## src/rtl/dmem_arbiter.sv

```systemverilog
// rtl/dmem_arbiter.sv - arbitrates core load/store and debug/loader access to the single-port data memory
module dmem_arbiter #(
  parameter int P_DATA_WIDTH   = 32,
  parameter int P_ADDR_WIDTH   = 8,
  parameter int P_STARVE_LIMIT = 4
) (
  input  logic                                  i_clk,
  input  logic                                  i_rst,
  input  logic                                  i_core_req,
  input  logic                                  i_core_we,
  input  logic [P_ADDR_WIDTH-1:0]               i_core_addr,
  input  logic [P_DATA_WIDTH-1:0]               i_core_wdata,
  output logic                                  o_core_gnt,
  output logic                                  o_core_rvalid,
  output logic [P_DATA_WIDTH-1:0]               o_core_rdata,
  input  logic                                  i_dbg_req,
  input  logic                                  i_dbg_we,
  input  logic [P_ADDR_WIDTH-1:0]               i_dbg_addr,
  input  logic [P_DATA_WIDTH-1:0]               i_dbg_wdata,
  input  logic                                  i_dbg_lock,
  output logic                                  o_dbg_gnt,
  output logic                                  o_dbg_rvalid,
  output logic [P_DATA_WIDTH-1:0]               o_dbg_rdata,
  output logic                                  o_mem_en,
  output logic                                  o_mem_we,
  output logic [P_ADDR_WIDTH-1:0]               o_mem_addr,
  output logic [P_DATA_WIDTH-1:0]               o_mem_wdata,
  input  logic [P_DATA_WIDTH-1:0]               i_mem_rdata,
  output logic [$clog2(P_STARVE_LIMIT+1)-1:0]   o_starve_cnt
);

  localparam int SW = $clog2(P_STARVE_LIMIT + 1);
  localparam logic [SW-1:0] LIMIT = SW'(P_STARVE_LIMIT);

  typedef enum logic [1:0] {
    OWN_NONE = 2'd0,
    OWN_CORE = 2'd1,
    OWN_DBG  = 2'd2
  } owner_t;

  owner_t        resp_owner;
  logic [SW-1:0] starve_cnt;
  logic          starved;
  logic          core_gnt;
  logic          dbg_gnt;

  assign starved = (starve_cnt == LIMIT);

  // Grants are suppressed while reset is held so the memory sees no access.
  always_comb begin
    core_gnt = 1'b0;
    dbg_gnt  = 1'b0;
    if (!i_rst) begin
      if (i_dbg_lock) begin
        dbg_gnt = i_dbg_req;
      end else if (starved && i_dbg_req) begin
        dbg_gnt = 1'b1;
      end else if (i_core_req) begin
        core_gnt = 1'b1;
      end else begin
        dbg_gnt = i_dbg_req;
      end
    end
  end

  always_comb begin
    o_mem_en    = 1'b0;
    o_mem_we    = 1'b0;
    o_mem_addr  = '0;
    o_mem_wdata = '0;
    if (core_gnt) begin
      o_mem_en    = 1'b1;
      o_mem_we    = i_core_we;
      o_mem_addr  = i_core_addr;
      o_mem_wdata = i_core_wdata;
    end else if (dbg_gnt) begin
      o_mem_en    = 1'b1;
      o_mem_we    = i_dbg_we;
      o_mem_addr  = i_dbg_addr;
      o_mem_wdata = i_dbg_wdata;
    end
  end

  always_ff @(posedge i_clk or posedge i_rst) begin
    if (i_rst) begin
      starve_cnt <= '0;
      resp_owner <= OWN_NONE;
    end else begin
      if (i_dbg_req && !dbg_gnt) begin
        if (!starved) begin
          starve_cnt <= starve_cnt + 1'b1;
        end
      end else begin
        starve_cnt <= '0;
      end

      // Only reads expect data back; writes leave the response slot empty.
      if (core_gnt && !i_core_we) begin
        resp_owner <= OWN_CORE;
      end else if (dbg_gnt && !i_dbg_we) begin
        resp_owner <= OWN_DBG;
      end else begin
        resp_owner <= OWN_NONE;
      end
    end
  end

  assign o_core_gnt    = core_gnt;
  assign o_dbg_gnt     = dbg_gnt;
  assign o_core_rvalid = (resp_owner == OWN_CORE);
  assign o_dbg_rvalid  = (resp_owner == OWN_DBG);
  assign o_core_rdata  = (resp_owner == OWN_CORE) ? i_mem_rdata : '0;
  assign o_dbg_rdata   = (resp_owner == OWN_DBG) ? i_mem_rdata : '0;
  assign o_starve_cnt  = starve_cnt;

endmodule
```

## config.mk

```make
export PLATFORM = ihp-sg13g2
export DESIGN_NAME = dmem_arbiter
export DESIGN_NICKNAME = d
export VERILOG_FILES = /design/src/rtl/dmem_arbiter.sv
export SDC_FILE = /design/constraint.sdc
export NUM_CORES = 1
export LEC_CHECK = 0
export BUFFER_PORTS_ARGS = -buffer_cell sg13g2_buf_2
export CAP_MARGIN = 20
export CORE_MARGIN = 20
export CORE_UTILIZATION = 39
export CTS_BUF_LIST = sg13g2_buf_2 sg13g2_buf_4 sg13g2_buf_8
export DETAILED_ROUTE_END_ITERATION = 10
export GPL_TIMING_DRIVEN = 1
export PLACE_DENSITY = 0.9
export SYNTH_ARGS = -nofsm -noshare
export SYNTH_HDL_FRONTEND = slang
export SYNTH_SLANG_ARGS = --single-unit
export TNS_END_PERCENT = 5
```

## constraint.sdc

```tcl
create_clock -name i_clk -period 2 [get_ports i_clk]
set_input_delay 0.3 -clock i_clk [delete_from_list [all_inputs] [get_ports i_clk]]
set_output_delay 0.3 -clock i_clk [all_outputs]
set_load 0.005 [all_outputs]
```

==> impl_metrics.tcl, run 1 <==
set metrics [dict create \
    status "complete, no violations" \
    r2r_slack_ps 980 \
    rsz0062_at_grt "no" \
    period_share_pct 85.7 \
    nFillCells 353 \
    cts_setup_buffers 0 \
    ctsHoldBuffers 0 \
    die_width_um 125 \
    post_cts_resized 0 \
    drv_fanout 0 \
    worst_slew_pin_slew_ps 259 \
    crit_path_max_fanout 8 \
    area_growth_pct 74.0 \
    path_class "reg2out" \
    fin_crit_ps 1710 \
    end_kind "output port" \
    cts_tree "done" \
    clockBufferDepth 2 \
    dr_total_vias 2366 \
    htreeDepth 1 \
    whs_endpoint "resp_owner[0]" \
    slew_violations 0 \
    fmax_mhz 583 \
    clkPwrFrac_pct 16.2 \
    cts.clk_slew.worst_paths_ps 30 \
    die_area_mm2 0.0156 \
    finalNetCount 611 \
    whs_path_depth 2 \
    ys_seq_area_share_pct 8.70 \
    syn-cell-area_mm2 0.00281 \
    detail_route.wirelength_um 13300 \
    grt_pass1_vias 2358 \
    clk_latency_ps 160 \
    multiInputGateArea_mm2 0.00221 \
    via_per_inst 4.82 \
    placed_cells 487 \
    hold_viol_final 0 \
    synthTopCellsByArea "a21oi_2 21%, and2_1 21%, nand2_2 15%" \
    wl_per_cell_um 27.1 \
    fin_skew_ps 0.0502 \
    cap_violations 0 \
    rr_endpoint "resp_owner[1]" \
    pin_count 232 \
    final_cell_count_no_fill 491 \
    cp_data_required_time_ps 1700 \
    reg2reg_depth 5 \
    slew_headroom_pct 89.7 \
    grt_pass1_wl_um 18700 \
    power_w 0.000507 \
    n_antenna_cell 0 \
    post-dp-hpwl_um 12200 \
    initial_core_util_pct 42.0 \
    rows 21 \
    clock-sinks 5 \
    hold_class "in2reg" \
    grt_start_max_net_pins 9 \
    grtUsageTotal_pct 11.1 \
    place_congestion 0.678 \
    start_kind "flop" \
    whs_ps 259 \
    taps 0 \
    power_density_mw_per_mm2 104 \
    synth_cell_types 17 \
    intPower_w 0.000341 \
    drtIter0Drc 89 \
    portBuffers 231 \
    regArea_um2 245 \
    dr.pass1.iters 4 \
    dr_wl_metal4_um 196 \
    syn_avg_cell_area_um2 11.5 \
    pwr-share-comb_pct 55.5 \
    p_sw_w 0.000166 \
    antenna_left 0 \
    metal2Wirelength_um 5930 \
    yosys_warnings 1 \
    fin_setup_tns_ps 0 \
    die_y_um 125 \
    syn-instance-count 245 \
    ys_seq_elements 5 \
    overflow 0 \
    synth_top_area_cell "a21oi_2" \
    core_mm2 0.00671 \
    cts_root_buf "buf_4" \
    p_leak_nw 153 \
    worst_hold_startpoint "i_core_we" \
    ir_worst_vdd_mv 0.879 \
    drc 0 \
    sw_frac_of_total_pct 32.7 \
    pwr-share-seq_pct 28.3 \
    antenna_found_initial 0 \
    drive_above_1_share_pct 64.8 \
    cts_inserted_buffers 3 \
    post-synth-top-area-fraction_pct 21.1 \
    wl_metal3_um 7150 \
    worstPathArrival_ps 1410 \
    crit-reg2reg-launch "o_starve_cnt[1]" \
    synth_fp_nets 364 \
    setup_viol 0 \
]
[synth_stat cells, drive strengths merged]
library cell / count
nor2: 2
nand2: 42
buf: 27
nor2b: 7
nand3: 42
xnor2: 1
nand2b: 2
o21ai: 4
and2: 65
a21oi: 43
dfrbpq: 5
inv: 2
nor3: 3
[power groups by stage]
stage,clock network (W),registers (W),logic [W]
finish,0.0000820,0.000144,0.000281
global route,0.0000881,0.000144,0.000304
CTS,0.0000830,0.000144,0.000281
detailed placement,0,0.000145,0.000280
global placement,0,0.000145,0.000273
floorplan,0,0.000144,0.000130
[how the worst max path moves through the flow]
stage,startpoint,to,slack [ps],cells after the start
finish,o_starve_cnt[1],o_mem_wdata[18],290,7
floorplan,i_dbg_req,o_mem_addr[0],830,6
global route,o_starve_cnt[1],o_mem_wdata[18],140,7
global placement,i_dbg_lock,o_mem_wdata[13],450,8
CTS,o_starve_cnt[1],o_mem_wdata[18],270,7
detailed placement,i_dbg_lock,o_mem_wdata[16],410,8
[state kept, by name, summed over array words and instances (netlist names)]
register,flops
o_starve_cnt,3
resp_owner,2
[per-stage QoR]
step / worst slack, ps / util, % / area, um2
5_1_grt: 140 / 73.0 / 4900
6_report: 285 / 73.0 / 4900
4_1_cts: 269 / 73.0 / 4900
3_3_place_gp: 447 / 72.3 / 4850
3_5_place_dp: 412 / 72.3 / 4850
2_1_floorplan: 827 / - / 2810
[layer usage]
metal	vias up	GRT usage (%)	part of all wire, %
Metal5	-	0	0
Metal4	0	0	1.5
Metal3	34	20.6	54
Metal2	1033	24.1	45
Metal1	1299	-	-
[cells by family (layout without fill, tap and decap cells)]
kind of cell	Yosys count	count (layout)	share of synthesized area, %
and+or+nand+nor	163	163	54.9
AOI/OAI and AO/OA	47	47	23.1
buffers and inverters	29	275	12.8
DFF	5	5	8.70
xor gates and xnor gates	1	1	0.516
[cell type report]
cell class                 count  area share, %
multi-input combinational    211           45.1
inverter                       2          0.222
clock inverter                 1          0.111
clock buffer                   3          0.890
timing repair buffer         269           48.7
sequential                     5           5.00
[critical path, stage by stage, from the launching register on]
cell      delay [ps]
dfrbpq_1         220
nand2b_1         100
o21ai_1          190
buf_1            210
buf_1            190
nand3_1          150
a21oi_2          100
buf_2            100
[cell usage in the layout (no fill, tap or decap), drive strengths merged]
| master | Yosys | layout |
|---|---|---|
| nand3 | 42 | 42 |
| o21ai | 4 | 4 |
| buf | 27 | 272 |
| a21oi | 43 | 43 |
| nand2 | 42 | 42 |
| nand2b | 2 | 2 |
| inv | 2 | 3 |
| dfrbpq | 5 | 5 |
| nor2b | 7 | 7 |
| xnor2 | 1 | 1 |
| nor2 | 2 | 2 |
| nor3 | 3 | 3 |
| and2 | 65 | 65 |
Note: power is estimated with default switching activity, not from simulation.
==> run 2, diff against run 1 <==
--- a/config.mk
+++ b/config.mk
@@ -8,11 +8,11 @@
 export BUFFER_PORTS_ARGS = -buffer_cell sg13g2_buf_2
 export CAP_MARGIN = 20
 export CORE_MARGIN = 20
-export CORE_UTILIZATION = 39
-export CTS_BUF_LIST = sg13g2_buf_2 sg13g2_buf_4 sg13g2_buf_8
+export CORE_UTILIZATION = 38
+export CTS_BUF_LIST = sg13g2_buf_16
 export DETAILED_ROUTE_END_ITERATION = 10
 export GPL_TIMING_DRIVEN = 1
-export PLACE_DENSITY = 0.9
+export PLACE_DENSITY = 0.88
 export SYNTH_ARGS = -nofsm -noshare
 export SYNTH_HDL_FRONTEND = slang
 export SYNTH_SLANG_ARGS = --single-unit
==> impl_metrics.tcl, run 2 (synthesized netlist as in run 1, its figures left out) <==
set metrics [dict create \
    status "complete, no violations" \
    wl_per_cell_um 26.9 \
    via_per_inst 4.78 \
    final_common_cell "buf_2" \
    grt_start_max_net_pins 9 \
    cp_data_required_time_ps 1700 \
    pin_count 232 \
    crit_path_cell_trace "nand2b_1 > o21ai_1 > buf_2 > buf_1 > nand3_1 > a21oi_2 > buf_2" \
    period_share_pct 83.3 \
    hold_viol_final 0 \
    wl_metal3_um 6890 \
    dpl_cell_area_mm2 0.00481 \
    area_growth_pct 75.9 \
    core_mm2 0.00711 \
    crit-reg2reg-launch "o_starve_cnt[1]" \
    post-dp-hpwl_um 11900 \
    worst_slew_pin_slew_ps 275 \
    clockBufferDepth 2 \
    die_width_um 126 \
    end_kind "output port" \
    ctsHoldBuffers 0 \
    grt_pass1_vias 2398 \
    crit_path_max_fanout 8 \
    place_ws_ps 444 \
    crit_path_frequent_cell "buf_2" \
    power_density_mw_per_mm2 139 \
    cts_setup_buffers 0 \
    drtIter0Drc 97 \
    final_cell_mix "232 x buf_2, 65 x and2_1, 42 x nand3_1, 41 x a21oi_2, 40 x nand2_2" \
    cap_violations 0 \
    fin_ws_ps 335 \
    overflow 0 \
    clk_latency_ps 120 \
    taps 0 \
    portBuffers 231 \
    finalNetCount 607 \
    worstPathArrival_ps 1370 \
    drive_above_1_share_pct 64.9 \
    slew_headroom_pct 89.0 \
    cts.clk_slew.worst_paths_ps 20 \
    ir_worst_vdd_mv 1.23 \
    slew_violations 0 \
    die_area_mm2 0.0159 \
    initial_core_util_pct 39.6 \
    drc 0 \
    htreeDepth 1 \
    path_class "reg2out" \
    p_leak_nw 174 \
    clock-sinks 5 \
    cts_root_buf "buf_16" \
    metal2Wirelength_um 6090 \
    rows 22 \
    design_area_mm2 0.00495 \
    largest_reg_flops 3 \
    setup_viol 0 \
    antenna_left 0 \
    worst_hold_startpoint "i_core_we" \
    cts_inserted_buffers 3 \
    dr.pass1.iters 4 \
    hold_class "in2reg" \
    antenna_found_initial 0 \
    fin_crit_ps 1670 \
    dr_wl_metal4_um 105 \
    drv_fanout 0 \
    grt_pass1_wl_um 18300 \
    fmax_mhz 600 \
    n_antenna_cell 0 \
    die_y_um 126 \
    startpoint "o_starve_cnt[1]" \
    slowest_stage "o21ai_1" \
    rsz0062_at_grt "no" \
    start_kind "flop" \
    detail_route.wirelength_um 13100 \
    dr_total_vias 2330 \
    fin_setup_tns_ps 0 \
    cts_tree "done" \
    critPathMaxStageDelay_ps 230 \
    place_congestion 0.648 \
    fin_skew_ps 0.289 \
    post_cts_resized 0 \
    grtUsageTotal_pct 10.7 \
]
[run 2: power by group]
part	switching [W]	total [W]	internal, W
sequential	0.00000340	0.000144	0.000141
clock	0.0000461	0.000265	0.000219
combinational	0.000135	0.000278	0.000143
total	0.000184	0.000687	0.000503
[run 2: final cells by class]
type,count,area (um2)
Inverter,2,10.9
Fill cell,401,2160
Clock inverter,1,5.44
Timing Repair Buffer,265,2340
Multi-Input combinational cell,211,2210
Clock buffer,3,136
Sequential cell,5,245
[run 2: final timing paths]
| check | endpoint | slack, ps | cells past startpoint |
|---|---|---|---|
| min reg2reg | o_starve_cnt[2] | 350 | 2 |
| max reg2reg | resp_owner[1] | 950 | 5 |
| max | o_mem_wdata[10] | 330 | 7 |
| min in group asynchronous | o_starve_cnt[1] | 530 | 2 |
| max in group asynchronous | o_starve_cnt[2] | 1450 | 2 |
| min | resp_owner[0] | 300 | 2 |
[run 2: per-stage QoR]
| stage | power, W | util, % | hold slack, ps | cells |
|---|---|---|---|---|
| global placement | 0.000415 | 67.7 | 338 | 483 |
| floorplan | 0.000275 | - | 330 | 245 |
| detailed placement | 0.000422 | 67.7 | 347 | 483 |
| finish | 0.000687 | 69.7 | 301 | 487 |
| CTS | 0.000689 | 69.7 | 298 | 487 |
| global route | 0.000718 | 69.7 | 298 | 487 |
[run 2: critical path: cells and delay by family, from the launching register on]
kind | cells | cell delay (ps)
simple gates | 2 | 250
buf+inv | 3 | 470
compound gates | 2 | 320
flops | 1 | 210
[run 2: metal layers]
| metal | part of all wire (%) | GRT usage [%] | vias up |
|---|---|---|---|
| Metal2 | 47 | 24.2 | 1007 |
| Metal4 | 0.80 | 0 | 0 |
| Metal1 | - | - | 1293 |
| Metal3 | 53 | 19.2 | 30 |
| Metal5 | 0 | 0 | - |
==> run 3, diff against run 2 <==
--- a/config.mk
+++ b/config.mk
@@ -8,11 +8,11 @@
 export BUFFER_PORTS_ARGS = -buffer_cell sg13g2_buf_2
 export CAP_MARGIN = 20
 export CORE_MARGIN = 20
-export CORE_UTILIZATION = 38
+export CORE_UTILIZATION = 36
 export CTS_BUF_LIST = sg13g2_buf_16
 export DETAILED_ROUTE_END_ITERATION = 10
 export GPL_TIMING_DRIVEN = 1
-export PLACE_DENSITY = 0.88
+export PLACE_DENSITY = 0.84
 export SYNTH_ARGS = -nofsm -noshare
 export SYNTH_HDL_FRONTEND = slang
 export SYNTH_SLANG_ARGS = --single-unit
==> constraint.sdc (replaced) <==
create_clock -name i_clk -period 1.55 [get_ports i_clk]
set_input_delay 0.2325 -clock i_clk [delete_from_list [all_inputs] [get_ports i_clk]]
set_output_delay 0.2325 -clock i_clk [all_outputs]
set_load 0.005 [all_outputs]
==> impl_metrics.tcl, run 3 (synthesized netlist as in run 1, its figures left out) <==
set metrics [dict create \
    status "complete, no violations" \
    cp_data_required_time_ps 1320 \
    dr_total_vias 2345 \
    place_congestion 0.632 \
    end_kind "output port" \
    overflow 0 \
    period_share_pct 92.3 \
    final_cell_mix "238 x buf_2, 65 x and2_1, 42 x nand3_1, 41 x a21oi_2, 40 x nand2_2" \
    ctsHoldBuffers 0 \
    crit_path_frequent_cell "buf_1" \
    taps 0 \
    start_kind "flop" \
    n_antenna_cell 0 \
    r2r_slack_ps 660 \
    path_class "reg2out" \
    cts_inserted_buffers 3 \
    largest_reg_flops 3 \
    whs_ps 234 \
    cp.buffers_inverters 3 \
    worst_slew_pin_slew_ps 253 \
    setup_viol 0 \
    grt_pass1_vias 2412 \
    rr_endpoint "resp_owner[1]" \
    initial_core_util_pct 38.5 \
    drive_above_1_share_pct 65.8 \
    dr.pass1.iters 4 \
    startpoint "o_starve_cnt[1]" \
    final_cell_count_no_fill 491 \
    reg2reg_depth 5 \
    cp.depth 7 \
    die_y_um 128 \
    rows 22 \
    post-dp-hpwl_um 12200 \
    die_area_mm2 0.0165 \
    clock-sinks 5 \
    slew_headroom_pct 89.9 \
    slew_violations 0 \
    post_cts_resized 0 \
    detail_route.wirelength_um 13300 \
    fin_util_pct 68.5 \
    antenna_left 0 \
    cts_tree "done" \
    cts_setup_buffers 0 \
    p_leak_nw 181 \
    via_per_inst 4.78 \
    hold_viol_final 0 \
    htreeDepth 1 \
    dpl_cell_area_mm2 0.00486 \
    drv_fanout 0 \
    wl_per_cell_um 27.2 \
    crit_path_max_fanout 7 \
    clk_latency_ps 120 \
    rsz0062_at_grt "no" \
    clockBufferDepth 2 \
    nFillCells 429 \
    crit-reg2reg-launch "o_starve_cnt[1]" \
    fin_skew_ps 0.165 \
    crit_path_cell_trace "nand2b_1 > o21ai_1 > buf_1 > buf_1 > nand3_1 > a21oi_2 > buf_2" \
    drtIter0Drc 98 \
    cts_root_buf "buf_16" \
    fin_crit_ps 1430 \
    drc 0 \
    grtUsageTotal_pct 10.2 \
    finalNetCount 611 \
    portBuffers 231 \
    pin_count 232 \
    area_growth_pct 77.9 \
    ir_worst_vdd_mv 1.16 \
    slowest_stage "dfrbpq_1" \
    design_area_mm2 0.00501 \
    fmax_mhz 699 \
    grt_start_max_net_pins 9 \
    cts.clk_slew.worst_paths_ps 20 \
    antenna_found_initial 0 \
    die_width_um 128 \
    critPathCapture "o_mem_wdata[29]" \
    grt_pass1_wl_um 18000 \
    placed_cells 487 \
    path_delay_family "buffers and inverters" \
    core_mm2 0.00730 \
    power_density_mw_per_mm2 178 \
    fin_setup_tns_ps 0 \
    final_common_cell "buf_2" \
    hold_class "in2reg" \
    critPathMaxStageDelay_ps 210 \
    cap_violations 0 \
    worstPathArrival_ps 1200 \
]
[run 3: worst min-delay path by stage]
| stage | startpoint | end | slack [ps] | cells after the start |
|---|---|---|---|---|
| after floorplan | i_core_we | resp_owner[0] | 290 | 1 |
| after global placement | o_starve_cnt[1] | o_starve_cnt[2] | 340 | 2 |
| after detailed placement | o_starve_cnt[1] | o_starve_cnt[2] | 350 | 2 |
| after CTS | i_core_we | resp_owner[0] | 230 | 2 |
| after global routing | i_core_we | resp_owner[0] | 240 | 2 |
| final | i_core_we | resp_owner[0] | 230 | 2 |
[run 3: layer usage]
layer   vias up  GRT usage, %  wire (um)
Metal4        0             0        146
Metal2     1019          23.2       6210
Metal3       26          18.1       6980
Metal1     1300             -          -
Metal5        -             0          0
[run 3: cell type report]
type,instances,area (um2),share of cell area (%)
clock buffers,3,136,2.72
clock inverters,1,5.44,0.109
inverters,2,10.9,0.217
multi-input cells,211,2210,44.1
flip-flops and latches,5,245,4.89
repair buffers,269,2400,48.0
[run 3: where the power goes]
part	total [W]	internal [W]	switching (W)
clock network	0.000339	0.000282	0.0000568
registers	0.000186	0.000181	0.00000450
logic	0.000366	0.000190	0.000176
total	0.000891	0.000654	0.000237
[run 3: per-stage QoR]
step	worst slack (ps)	total power, W
global route	26.5	0.000927
finish	120	0.000891
global placement	216	0.000541
detailed placement	181	0.000551
CTS	81.8	0.000894
floorplan	512	0.000354
